==> src/rtl/interp_row_sequencer.sv <==
// Row sequencer for the shared 8-tap interpolation window: loads pixels, pads both
// row edges by replication and emits one {original, A, B, C} sample group per pixel.
module interp_row_sequencer #(
  parameter int NORM_SHIFT = 6
) (
  input  logic            clock,
  input  logic            reset_L,
  input  logic            in_valid,
  output logic            in_ready,
  input  logic [7:0]      in_pixel,
  input  logic            in_last,
  output logic [7:0][7:0] data_buffer,
  input  logic [31:0]     a_value,
  input  logic [31:0]     b_value,
  input  logic [31:0]     c_value,
  output logic            out_valid,
  input  logic            out_ready,
  output logic [7:0]      out_pixel,
  output logic [1:0]      out_phase,
  output logic            out_last,
  output logic            busy,
  output logic [1:0]      dbg_state
);

  // Handshakes: a transfer happens on a rising edge where valid && ready are both
  // high; valid never waits for ready, and ready is decoded from state only.

  typedef enum logic [1:0] {
    ST_IDLE  = 2'd0,
    ST_LOAD  = 2'd1,
    ST_FLUSH = 2'd2,
    ST_EMIT  = 2'd3
  } state_t;

  localparam logic signed [31:0] ROUND = 32'sd1 <<< (NORM_SHIFT - 1);

  state_t          r_state;
  logic [7:0][7:0] r_buf;
  logic [2:0]      r_sc;
  logic            r_last_seen;
  logic [2:0]      r_flush_left;
  logic [1:0]      r_phase;

  logic            w_in_hs;
  logic            w_out_hs;
  logic [2:0]      w_sc_inc;
  logic            w_row_done;

  assign in_ready    = (r_state == ST_IDLE) || (r_state == ST_LOAD);
  assign out_valid   = (r_state == ST_EMIT);
  assign busy        = (r_state != ST_IDLE);
  assign dbg_state   = r_state;
  assign data_buffer = r_buf;
  assign out_phase   = r_phase;

  assign w_in_hs    = in_valid && in_ready;
  assign w_out_hs   = out_valid && out_ready;
  assign w_sc_inc   = (r_sc >= 3'd4) ? 3'd4 : r_sc + 3'd1;
  assign w_row_done = r_last_seen && (r_flush_left == 3'd0);
  assign out_last   = out_valid && (r_phase == 2'd3) && w_row_done;

  function automatic logic [7:0] norm(input logic [31:0] v);
    logic signed [31:0] s;
    s = ($signed(v) + ROUND) >>> NORM_SHIFT;
    if (s < 32'sd0)
      norm = 8'd0;
    else if (s > 32'sd255)
      norm = 8'd255;
    else
      norm = s[7:0];
  endfunction

  always_comb begin
    out_pixel = 8'd0;
    if (r_state == ST_EMIT) begin
      case (r_phase)
        2'd0:    out_pixel = r_buf[4];
        2'd1:    out_pixel = norm(a_value);
        2'd2:    out_pixel = norm(b_value);
        default: out_pixel = norm(c_value);
      endcase
    end
  end

  always_ff @(posedge clock or negedge reset_L) begin
    if (!reset_L) begin
      r_state      <= ST_IDLE;
      r_buf        <= '0;
      r_sc         <= 3'd0;
      r_last_seen  <= 1'b0;
      r_flush_left <= 3'd0;
      r_phase      <= 2'd0;
    end else begin
      case (r_state)
        ST_IDLE: begin
          if (w_in_hs) begin
            // Left-edge replication: the first pixel fills the whole window.
            r_buf <= {8{in_pixel}};
            r_sc  <= 3'd0;
            if (in_last) begin
              r_last_seen  <= 1'b1;
              r_flush_left <= 3'd4;
              r_state      <= ST_FLUSH;
            end else begin
              r_state <= ST_LOAD;
            end
          end
        end
        ST_LOAD: begin
          if (w_in_hs) begin
            r_buf <= {r_buf[6:0], in_pixel};
            r_sc  <= w_sc_inc;
            if (in_last) begin
              r_last_seen  <= 1'b1;
              r_flush_left <= 3'd4;
            end
            if (w_sc_inc >= 3'd4)
              r_state <= ST_EMIT;
            else if (in_last || r_last_seen)
              r_state <= ST_FLUSH;
          end
        end
        ST_FLUSH: begin
          // Right-edge replication: the newest pixel is repeated past the row end.
          r_buf <= {r_buf[6:0], r_buf[0]};
          r_sc  <= w_sc_inc;
          if (r_flush_left != 3'd0)
            r_flush_left <= r_flush_left - 3'd1;
          if (w_sc_inc >= 3'd4)
            r_state <= ST_EMIT;
        end
        default: begin
          if (w_out_hs) begin
            if (r_phase == 2'd3) begin
              r_phase <= 2'd0;
              if (w_row_done) begin
                r_last_seen <= 1'b0;
                r_state     <= ST_IDLE;
              end else if (r_last_seen) begin
                r_state <= ST_FLUSH;
              end else begin
                r_state <= ST_LOAD;
              end
            end else begin
              r_phase <= r_phase + 2'd1;
            end
          end
        end
      endcase
    end
  end

endmodule

==> config.mk <==
export PLATFORM = ihp-sg13g2
export DESIGN_NAME = interp_row_sequencer
export DESIGN_NICKNAME = d
export VERILOG_FILES = /design/src/rtl/interp_row_sequencer.sv
export SDC_FILE = /design/constraint.sdc
export NUM_CORES = 1
export LEC_CHECK = 0
export ABC_AREA = 1
export BUFFER_PORTS_ARGS = -buffer_cell sg13g2_buf_2
export CORE_MARGIN = 18
export CORE_UTILIZATION = 50
export CTS_CLUSTER_DIAMETER = 200
export DETAILED_ROUTE_END_ITERATION = 8
export PLACE_DENSITY = 0.93
export SLEW_MARGIN = 15
export SYNTH_ARGS = -nofsm -noshare
export SYNTH_HDL_FRONTEND = slang
export SYNTH_SLANG_ARGS = --single-unit
==> constraint.sdc <==
create_clock -name clock -period 5.8 [get_ports clock]
set_input_delay 0.87 -clock clock [delete_from_list [all_inputs] [get_ports clock]]
set_output_delay 0.87 -clock clock [all_outputs]
set_load 0.01 [all_outputs]
==> summary.md, run 1 <==
| Metric | Value |
|---|---|
| Kind of critical path | `input port to primary output` |
| Post-Syn Area | `8023 sq um` |
| Die H | `162.7 microns` |
| Max VDD drop | `3.571 mV` |
| Antenna violations before repair | `0` |
| Final period utilization | `0.6125` |
| Vias | `4,601` |
| Share of post-route cells with drive strength above 1 | `0.2632` |
| Outcome | `finished with violations` |
| Final setup violation count | `0` |
| Mapped Cells | `582` |
| Slew of the pin with the lowest slew margin | `0.3736 ns` |
| Post-CTS setup buffers | `0` |
| Buffers on Ports | `173` |
| H-tree Lvls | `4` |
| Worst skew pair latency | `0.33 ns` |
| Yosys warning total | `1` |
| Failing checks | `max-fanout violations` |
| Fmax | `281.5 MHz` |
| Rel. slew slack | `0.8510` |
| 1st-iter DRT viols | `226` |
| Arrival @ worst endpoint | `2.68 ns` |
| Yosys reg bits | `75` |
| DRC violations left | `0` |
| Std cell rows | `33` |
| Vias per cell | `5.906` |
| Combinational family with the most area after synthesis | `simple AND/OR/NAND/NOR gates` |
| Hold crit path type | `flop to flop` |
| Unrepaired setup endpoints after global routing | `no` |
| Post-Syn Nets | `691` |
| Total Routing Usage GR | `0.09636` |
| Pleak | `420.7 nW` |
| Total global routing overflow | `0` |
| Inserted Clock Buffers | `17` |
| Setup TNS | `0 ns` |
| First-pass GRT wire length | `29.56 mm` |
| Die X-Extent | `162.7 microns` |
| Vias in the first global route | `4,569` |
| Hold Vio Cnt, Final | `0` |
| WP data required | `4.93 ns` |
| Die ar. | `26,460 sq um` |
| Worst R2R Setup Slack | `4.07 ns` |
| Xor/xnor cell area share of the yosys netlist | `0.03980` |
| Clock Skew | `0.007067 ns` |
| Final HPWL DP | `16.13 mm` |
| Crit path capture type | `primary output` |
| Pin count of the biggest net entering global routing | `17` |
| Nets | `885` |
| Syn avg cell area | `13.79 sq um` |
| Starting density of the core | `0.5095` |
| Crit path launch type | `input port` |
| DR WL Metal3 | `7.970 mm` |
| Simple-gate portion of the synthesized area | `0.3695` |
| Num Clock Sinks | `75` |
| Final Slew Violations | `0` |
| Final Critical Period | `3.552 ns` |
| Compound-gate portion of the synthesized area | `0.06332` |
| Ranking of synthesized cells by area | `dfrbpq_1 46%, nand2_1 18%, nand3_1 8.6%, xnor2_1 3.4%, a21oi_1 2.9%` |
| I/O pins | `189` |
| Placer Congestion | `0.5217` |
| Max-fanout violation count | `1` |
| Routed Metal2 length | `10.33 mm` |
| Portion of netlist area occupied by mux cells | `0.01809` |
| N_diodes | `0` |
| # resized after CTS | `0` |
| CORE AREA | `15,750 sq um` |
| CTS max path bufs | `2` |
| P per Cell Area | `213.7 nW/um^2` |
| Routed wl Metal4 | `881 microns` |
| TritonCTS clock tree | `done` |
| First-pass detailed-route iteration total | `5` |
| Post-synthesis cell type count | `28` |
| Worst-path clk slew | `0.03 ns` |
| Final Util | `0.6357` |
| Post-synth top area share | `0.4579` |
| N_taps | `0` |
| Antenna Nets Post-Route | `0` |
| Total wire length | `19.19 mm` |
| Crit path max fanout | `8` |
| Routed wire length per instance | `24.64 microns` |
| Max_cap viols | `0` |
| CTS Root Cell | `buf_4` |
| Post-synthesis sequential area ratio | `0.4579` |
| Area Overhead vs Synth | `24.76%` |
| Hold-fix buffers, CTS | `0` |
| Largest area contributor in the netlist | `dfrbpq_1` |
layer usage:
| layer | share of wire | global-route usage |
|---|---|---|
| Metal2 | 0.54 | 0.2588 |
| Metal3 | 0.42 | 0.1398 |
| Metal4 | 0.046 | 0.001034 |
| Metal5 | 0.00047 | 0 |
cell usage after synthesis:
cell type / instances
mux2_1: 8
nor3_2: 3
a22oi_1: 1
nor2b_2: 1
nand2_2: 3
a21oi_2: 8
xor2_1: 3
a21o_1: 1
nor4_1: 11
nand3b_1: 1
o21ai_1: 13
nand2_1: 204
a221oi_1: 1
nor3_1: 6
buf_1: 28
xnor2_1: 19
and2_1: 4
nor2_1: 26
or2_1: 2
dfrbpq_1: 75
nor2b_1: 5
inv_1: 34
nand2b_1: 10
and3_1: 2
nand4_1: 10
nand3_1: 76
buf_8: 1
a21oi_1: 26
cell type report:
type / count / area, sq um
clock inverters: 5 / 27.22
flip-flops and latches: 75 / 3674
clock buffers: 17 / 391.9
fillers: 809 / 5737
multi-input cells: 444 / 3937
repair buffers: 204 / 1794
inverters: 34 / 185.1
worst paths after layout:
check                      cells after the start                     start                     endpoint
min in group asynchronous                      1                   reset_L  data_buffer[50]$_DFFE_PN0P_
hold reg to reg                                2       r_sc[1]$_DFFE_PN0P_          r_sc[1]$_DFFE_PN0P_
setup / recovery                              12                c_value[5]                 out_pixel[2]
setup reg to reg                              10  dbg_state[1]$_DFFE_PN0P_  data_buffer[50]$_DFFE_PN0P_
hold / removal                                 2       r_sc[1]$_DFFE_PN0P_          r_sc[1]$_DFFE_PN0P_
max in group asynchronous                      4                   reset_L   data_buffer[7]$_DFFE_PN0P_
report_power, final:
| part | switching [mW] | internal [mW] |
|---|---|---|
| logic | 0.409 | 0.286 |
| clock network | 0.133 | 0.210 |
| registers | 0.104 | 0.996 |
critical path, stage by stage:
cell,delay [ns]
buf_2,0.07
nand3_1,0.19
nor3_2,0.20
nand4_1,0.29
nor3_2,0.21
nand3_1,0.15
nor2b_2,0.08
xnor2_1,0.12
and2_1,0.22
nand2_1,0.11
a21oi_2,0.07
buf_2,0.11
placed cells by master (no fill, tap or decap), types with 5 or more instances in the layout:
master	count
inv_1	39
nor3_1	6
o21ai_1	13
buf_2	173
mux2_1	8
a21oi_1	26
nand2b_1	10
buf_1	31
dfrbpq_1	75
nor2_1	26
nand2_1	204
nand4_1	10
nor2b_1	5
a21oi_2	8
nand3_1	76
buf_8	16
nor4_1	11
xnor2_1	19
registers in the layout, summed over array words and instances, names as in the netlist:
register,count
data_buffer,64
r_flush_left,3
r_sc,3
dbg_state,2
out_phase,2
r_last_seen,1
cells by family after synthesis:
logic type / after synthesis
AOI/OAI and AO/OA: 50
and+or+nand+nor: 364
xor gates and xnor gates: 22
buffers and inverters: 63
muxes: 8
DFF: 75
metrics by stage:
stage          instances  cell area [sq um]  hold WS [ns]  power (mW)  setup WS, ns
6_report             779              10010        0.2914       2.139         2.248
5_1_grt              779              10010        0.3129       2.265         2.049
4_1_cts              779              10010        0.2925       2.153         2.260
3_5_place_dp         757               9591        0.2817       1.805         2.254
3_3_place_gp         757               9591        0.2729       1.765         2.402
2_1_floorplan        582               8023        0.2619       1.482         2.690
(Power assumes the default switching activity.)
==> inputs of run 2 (changes only) <==
Clock period 5.8 ns to 3.3 ns, I/O delays scaled along.
==> run 2 against run 1 <==
Compared with the run above: the run still ends with max-fanout violations unresolved; cell count unchanged; sequential share of layout area did not move; sequential power up 76%; routed wire length rose by 2.7%; utilization is the same; worst hold slack improved by 0.011 ns; critical path depth is the same; global-route usage up 0.34 points; clock power up 77%; register-to-register slack worse by 2.5 ns; critical path type unchanged.
==> summary.md, run 2 (synthesized netlist as in run 1, its figures left out) <==
| Metric | Value |
|---|---|
| Die H | `162.7 microns` |
| Std cell rows | `33` |
| Proportion of power drawn by flip-flops and latches | `0.513` |
| Area occupied by multi-input gates | `3937 sq um` |
| Max VDD drop | `10.25 mV` |
| First-pass detailed-route iteration total | `4` |
| Failing checks | `max-fanout violations` |
| N_diodes | `0` |
| Antenna Nets Post-Route | `0` |
| Hold Crit Depth | `2` |
| Hold Vio Cnt, Final | `0` |
| Arrival @ worst endpoint | `2.33 ns` |
| Max-fanout violation count | `1` |
| Combinational share of power | `0.327` |
| Crit path max fanout | `8` |
| Antenna violations before repair | `0` |
| Total global routing overflow | `0` |
| H-tree Lvls | `4` |
| Number of fill cells | `834` |
| Buffers on Ports | `173` |
| Total wire length | `19.71 mm` |
| R2r worst-path depth | `10` |
| Pleak | `418.3 nW` |
| Worst skew pair latency | `0.33 ns` |
| Buf/Inv on CP | `2` |
| Die ar. | `26,460 sq um` |
| Reg-to-reg endpoint | `data_buffer[34]$_DFFE_PN0P_` |
| I/O pins | `189` |
| Post-place setup slack | `0.5024 ns` |
| CTS max path bufs | `2` |
| Hold Path Origin | `r_sc[1]$_DFFE_PN0P_` |
| Crit path capture type | `primary output` |
| Internal power | `2.624 mW` |
| Die X-Extent | `162.7 microns` |
| Crit path launch type | `input port` |
| First-pass GRT wire length | `30.42 mm` |
| Max_cap viols | `0` |
| FF-to-FF Start | `dbg_state[1]$_DFFE_PN0P_` |
| Slowest-stage cell, CP | `nand4_1` |
| P per Cell Area | `377.6 nW/um^2` |
| Final Critical Period | `2.821 ns` |
| Final Slew Violations | `0` |
| Final HPWL DP | `16.53 mm` |
| Worst R2R Setup Slack | `1.53 ns` |
| Hold crit path type | `flop to flop` |
| WP data required | `2.80 ns` |
| Clock Power Share | `0.161` |
| Starting density of the core | `0.5095` |
| N_taps | `0` |
| Unrepaired setup endpoints after global routing | `no` |
| Pin count of the biggest net entering global routing | `17` |
| Vias in the first global route | `4,649` |
| Fmax | `354.4 MHz` |
| Rel. slew slack | `0.8558` |
| Slowest stage delay, CP | `0.29 ns` |
| Clock Skew | `0.002515 ns` |
| Share of post-route cells with drive strength above 1 | `0.2632` |
| Routed wire length per instance | `25.31 microns` |
| Outcome | `finished with violations` |
| Num Clock Sinks | `75` |
| DRC violations left | `0` |
| CP delay by family, top | `simple AND/OR/NAND/NOR gates` |
| Hold worst-path end | `r_sc[1]$_DFFE_PN0P_` |
| Vias per cell | `5.986` |
| Vias | `4,663` |
| Slew of the pin with the lowest slew margin | `0.3615 ns` |
| Power Total | `3.779 mW` |
| Sw frac | `0.3057` |
| Post-CTS setup buffers | `0` |
| Register area | `3674 sq um` |
| Most frequent cells in the layout | `204 x nand2_1, 173 x buf_2, 76 x nand3_1` |
| Setup TNS | `0 ns` |
| Area Overhead vs Synth | `24.76%` |
| CORE AREA | `15,750 sq um` |
| TritonCTS clock tree | `done` |
| Final period utilization | `0.8550` |
| Nets | `885` |
| Crit path cell chain | `buf_2, nand3_1, nor3_2, nand4_1, nor3_2, nand3_1, nor2b_2, xnor2_1, and2_1, nand2_1, a21oi_2, buf_2` |
| Final setup violation count | `0` |
| Hold-fix buffers, CTS | `0` |
| Worst-path clk slew | `0.03 ns` |
| Most common cell after layout, fill and taps aside | `nand2_1` |
| Inserted Clock Buffers | `17` |
| Final worst slack | `0.4786 ns` |
| Placer Congestion | `0.5203` |
| Largest register FFs | `64` |
| Switching pwr | `1.155 mW` |
| Kind of critical path | `input port to primary output` |
| CTS Root Cell | `buf_4` |
| 1st-iter DRT viols | `295` |
| # resized after CTS | `0` |
| Total Routing Usage GR | `0.09974` |
## run 2: cell counts in the layout (fill, tap and decap cells not counted)
No cell type changed its count.
## run 2: how the worst max path moves through the flow
stage                from      endpoint  slack, ns  depth (start not counted)
2_1_floorplan  a_value[7]  out_pixel[0]       0.94                         12
3_3_place_gp   a_value[6]  out_pixel[7]       0.66                         13
3_5_place_dp   c_value[5]  out_pixel[2]       0.50                         12
4_1_cts        c_value[5]  out_pixel[2]       0.50                         12
5_1_grt        a_value[6]  out_pixel[5]       0.27                         13
6_report       c_value[5]  out_pixel[2]       0.48                         12
## run 2: worst min-delay path, cell delays in order (launching register included)
cell	delay, ns
dfrbpq_1	0.18
a21oi_1	0.05
a21oi_1	0.03
## run 2: final cells by class
type | count | share of cell area
inverters | 34 | 0.01849
clock inverters | 5 | 0.002719
clock buffers | 17 | 0.03915
repair buffers | 204 | 0.1793
flip-flops and latches | 75 | 0.3670
multi-input cells | 444 | 0.3933
## run 2: metal layers
metal,track usage,wire length [microns]
Metal3,0.1423,7937
Metal5,0,0
Metal2,0.2698,10780
Metal4,0.002241,995
## run 2: stage by stage
step	cells	instance area (sq um)	hold slack, ns	utilization
floorplan	582	8023	0.2619	-
global route	779	10010	0.3334	0.6357
finish	779	10010	0.3026	0.6357
CTS	779	10010	0.3052	0.6357
detailed placement	757	9591	0.2933	0.6091
global placement	757	9591	0.2725	0.6091
## run 2: power groups by stage
stage / combinational (mW) / clock (mW) / sequential [mW]
3_5_place_dp: 1.23 / 0 / 1.95
2_1_floorplan: 0.647 / 0 / 1.96
4_1_cts: 1.24 / 0.616 / 1.94
5_1_grt: 1.37 / 0.651 / 1.97
3_3_place_gp: 1.17 / 0 / 1.93
6_report: 1.23 / 0.607 / 1.94
==> inputs of run 3 (changes only) <==
Settings changed: PLACE_DENSITY 0.93 to 0.88.
==> run 3 against run 2 <==
Compared with the run above: the run still ends with max-fanout violations unresolved; via count is 3.0% lower; die area stayed put; global-route usage is 0.32 points lower; setup slack better by 0.036 ns; critical path depth stayed put; register-to-register slack better by 0.09 ns; clock-buffer cell count stayed put; first-iteration DRC count is 16% lower; clock skew is 0.00066 ns higher; cell count is 0.26% higher.
==> summary.md, run 3 (synthesized netlist as in run 1, its figures left out) <==
| Metric | Value |
|---|---|
| Nets | `887` |
| Most frequent cells in the layout | `204 x nand2_1, 173 x buf_2, 76 x nand3_1` |
| Std cell rows | `33` |
| Sw frac | `0.3041` |
| Routed wire length per instance | `24.64 microns` |
| Most common cell after layout, fill and taps aside | `nand2_1` |
| I/O pins | `189` |
| First-pass GRT wire length | `29.63 mm` |
| Pleak | `418.9 nW` |
| WP data required | `2.80 ns` |
| Area Overhead vs Synth | `24.94%` |
| DRC violations left | `0` |
| Failing checks | `max-fanout violations` |
| Buffers on Ports | `173` |
| Slew of the pin with the lowest slew margin | `0.3679 ns` |
| Max VDD drop | `6.091 mV` |
| Inst Count DP | `759` |
| Arrival @ worst endpoint | `2.29 ns` |
| Pin count of the biggest net entering global routing | `17` |
| Worst-path clk slew | `0.03 ns` |
| Final HPWL DP | `15.96 mm` |
| Vias | `4,522` |
| N_diodes | `0` |
| Total wire length | `19.24 mm` |
| P per Cell Area | `376.4 nW/um^2` |
| Routed Metal2 length | `11.00 mm` |
| N_taps | `0` |
| Largest register FFs | `64` |
| Internal power | `2.626 mW` |
| DR WL Metal3 | `7.713 mm` |
| Final period utilization | `0.8441` |
| First-pass detailed-route iteration total | `4` |
| Placer Congestion | `0.5249` |
| Die H | `162.7 microns` |
| Crit path max fanout | `8` |
| Total Routing Usage GR | `0.09651` |
| Final setup violation count | `0` |
| # resized after CTS | `0` |
| CTS max path bufs | `2` |
| Clock Skew | `0.003170 ns` |
| Hold-fix buffers, CTS | `0` |
| Worst skew pair latency | `0.33 ns` |
| Antenna Nets Post-Route | `0` |
| Starting density of the core | `0.5095` |
| Fmax | `359.0 MHz` |
| Num Clock Sinks | `75` |
| Proportion of power drawn by flip-flops and latches | `0.513` |
| Vias in the first global route | `4,527` |
| Hold crit path type | `flop to flop` |
| TritonCTS clock tree | `done` |
| CORE AREA | `15,750 sq um` |
| Outcome | `finished with violations` |
| Max_cap viols | `0` |
| Kind of critical path | `input port to primary output` |
| Final Critical Period | `2.786 ns` |
| Setup TNS | `0 ns` |
| Vias per cell | `5.790` |
| Die ar. | `26,460 sq um` |
| Max-fanout violation count | `1` |
| Power Total | `3.774 mW` |
| Combinational share of power | `0.325` |
| Crit path launch type | `input port` |
| Unrepaired setup endpoints after global routing | `no` |
| Crit path capture type | `primary output` |
| Non-Filler Instances | `781` |
| H-tree Lvls | `4` |
| Switching pwr | `1.148 mW` |
| Final Slew Violations | `0` |
| Antenna violations before repair | `0` |
| Inserted Clock Buffers | `17` |
| Die X-Extent | `162.7 microns` |
| Rel. slew slack | `0.8533` |
| 1st-iter DRT viols | `248` |
| Post-CTS setup buffers | `0` |
| CTS Root Cell | `buf_4` |
| Total global routing overflow | `0` |
| Routed wl Metal4 | `530 microns` |
| Clock Power Share | `0.162` |
| Share of post-route cells with drive strength above 1 | `0.2625` |
| Hold Vio Cnt, Final | `0` |
## run 3: worst paths after layout
path,slack [ns],from,cells past startpoint,to
max,0.51,c_value[5],12,out_pixel[4]
min,0.30,r_sc[1]$_DFFE_PN0P_,2,r_sc[1]$_DFFE_PN0P_
max reg2reg,1.62,dbg_state[1]$_DFFE_PN0P_,9,data_buffer[61]$_DFFE_PN0P_
min reg2reg,0.30,r_sc[1]$_DFFE_PN0P_,2,r_sc[1]$_DFFE_PN0P_
max in group asynchronous,2.16,reset_L,4,data_buffer[2]$_DFFE_PN0P_
min in group asynchronous,0.36,reset_L,1,data_buffer[34]$_DFFE_PN0P_
## run 3: critical path, stage by stage
cell,delay [ns]
buf_2,0.07
nand3_1,0.18
nor3_2,0.20
nand4_1,0.28
nor3_2,0.22
nand3_1,0.16
nor2b_2,0.08
xnor2_1,0.12
and2_1,0.20
nand2_1,0.11
a21oi_2,0.07
buf_2,0.11
## run 3: per-stage QoR
| step | area, sq um | worst slack [ns] | util | hold slack, ns |
|---|---|---|---|---|
| floorplan | 8023 | 0.9400 | - | 0.2619 |
| global placement | 9605 | 0.6521 | 0.6100 | 0.2739 |
| detailed placement | 9605 | 0.5136 | 0.6100 | 0.2851 |
| CTS | 10020 | 0.5213 | 0.6366 | 0.2940 |
| global route | 10020 | 0.2779 | 0.6366 | 0.3211 |
| finish | 10020 | 0.5143 | 0.6366 | 0.2965 |
## run 3: final cells by class
class	count	area, sq um
Clock inverter	5	27.22
Sequential cell	75	3674
Multi-Input combinational cell	444	3937
Clock buffer	17	391.9
Inverter	34	185.1
Timing Repair Buffer	206	1809
Fill cell	841	5723
## run 3: power by group through the flow
stage | sequential, mW | clock [mW] | combinational [mW]
floorplan | 1.96 | 0 | 0.647
global placement | 1.93 | 0 | 1.18
detailed placement | 1.95 | 0 | 1.22
CTS | 1.94 | 0.618 | 1.23
global route | 1.97 | 0.654 | 1.37
finish | 1.94 | 0.612 | 1.23
## run 3: layer usage
metal,part of all wire,GRT usage,up-vias
Metal5,0,0,-
Metal3,0.40,0.1384,117
Metal2,0.57,0.2622,2049
Metal4,0.028,0,0
Metal1,-,-,2356
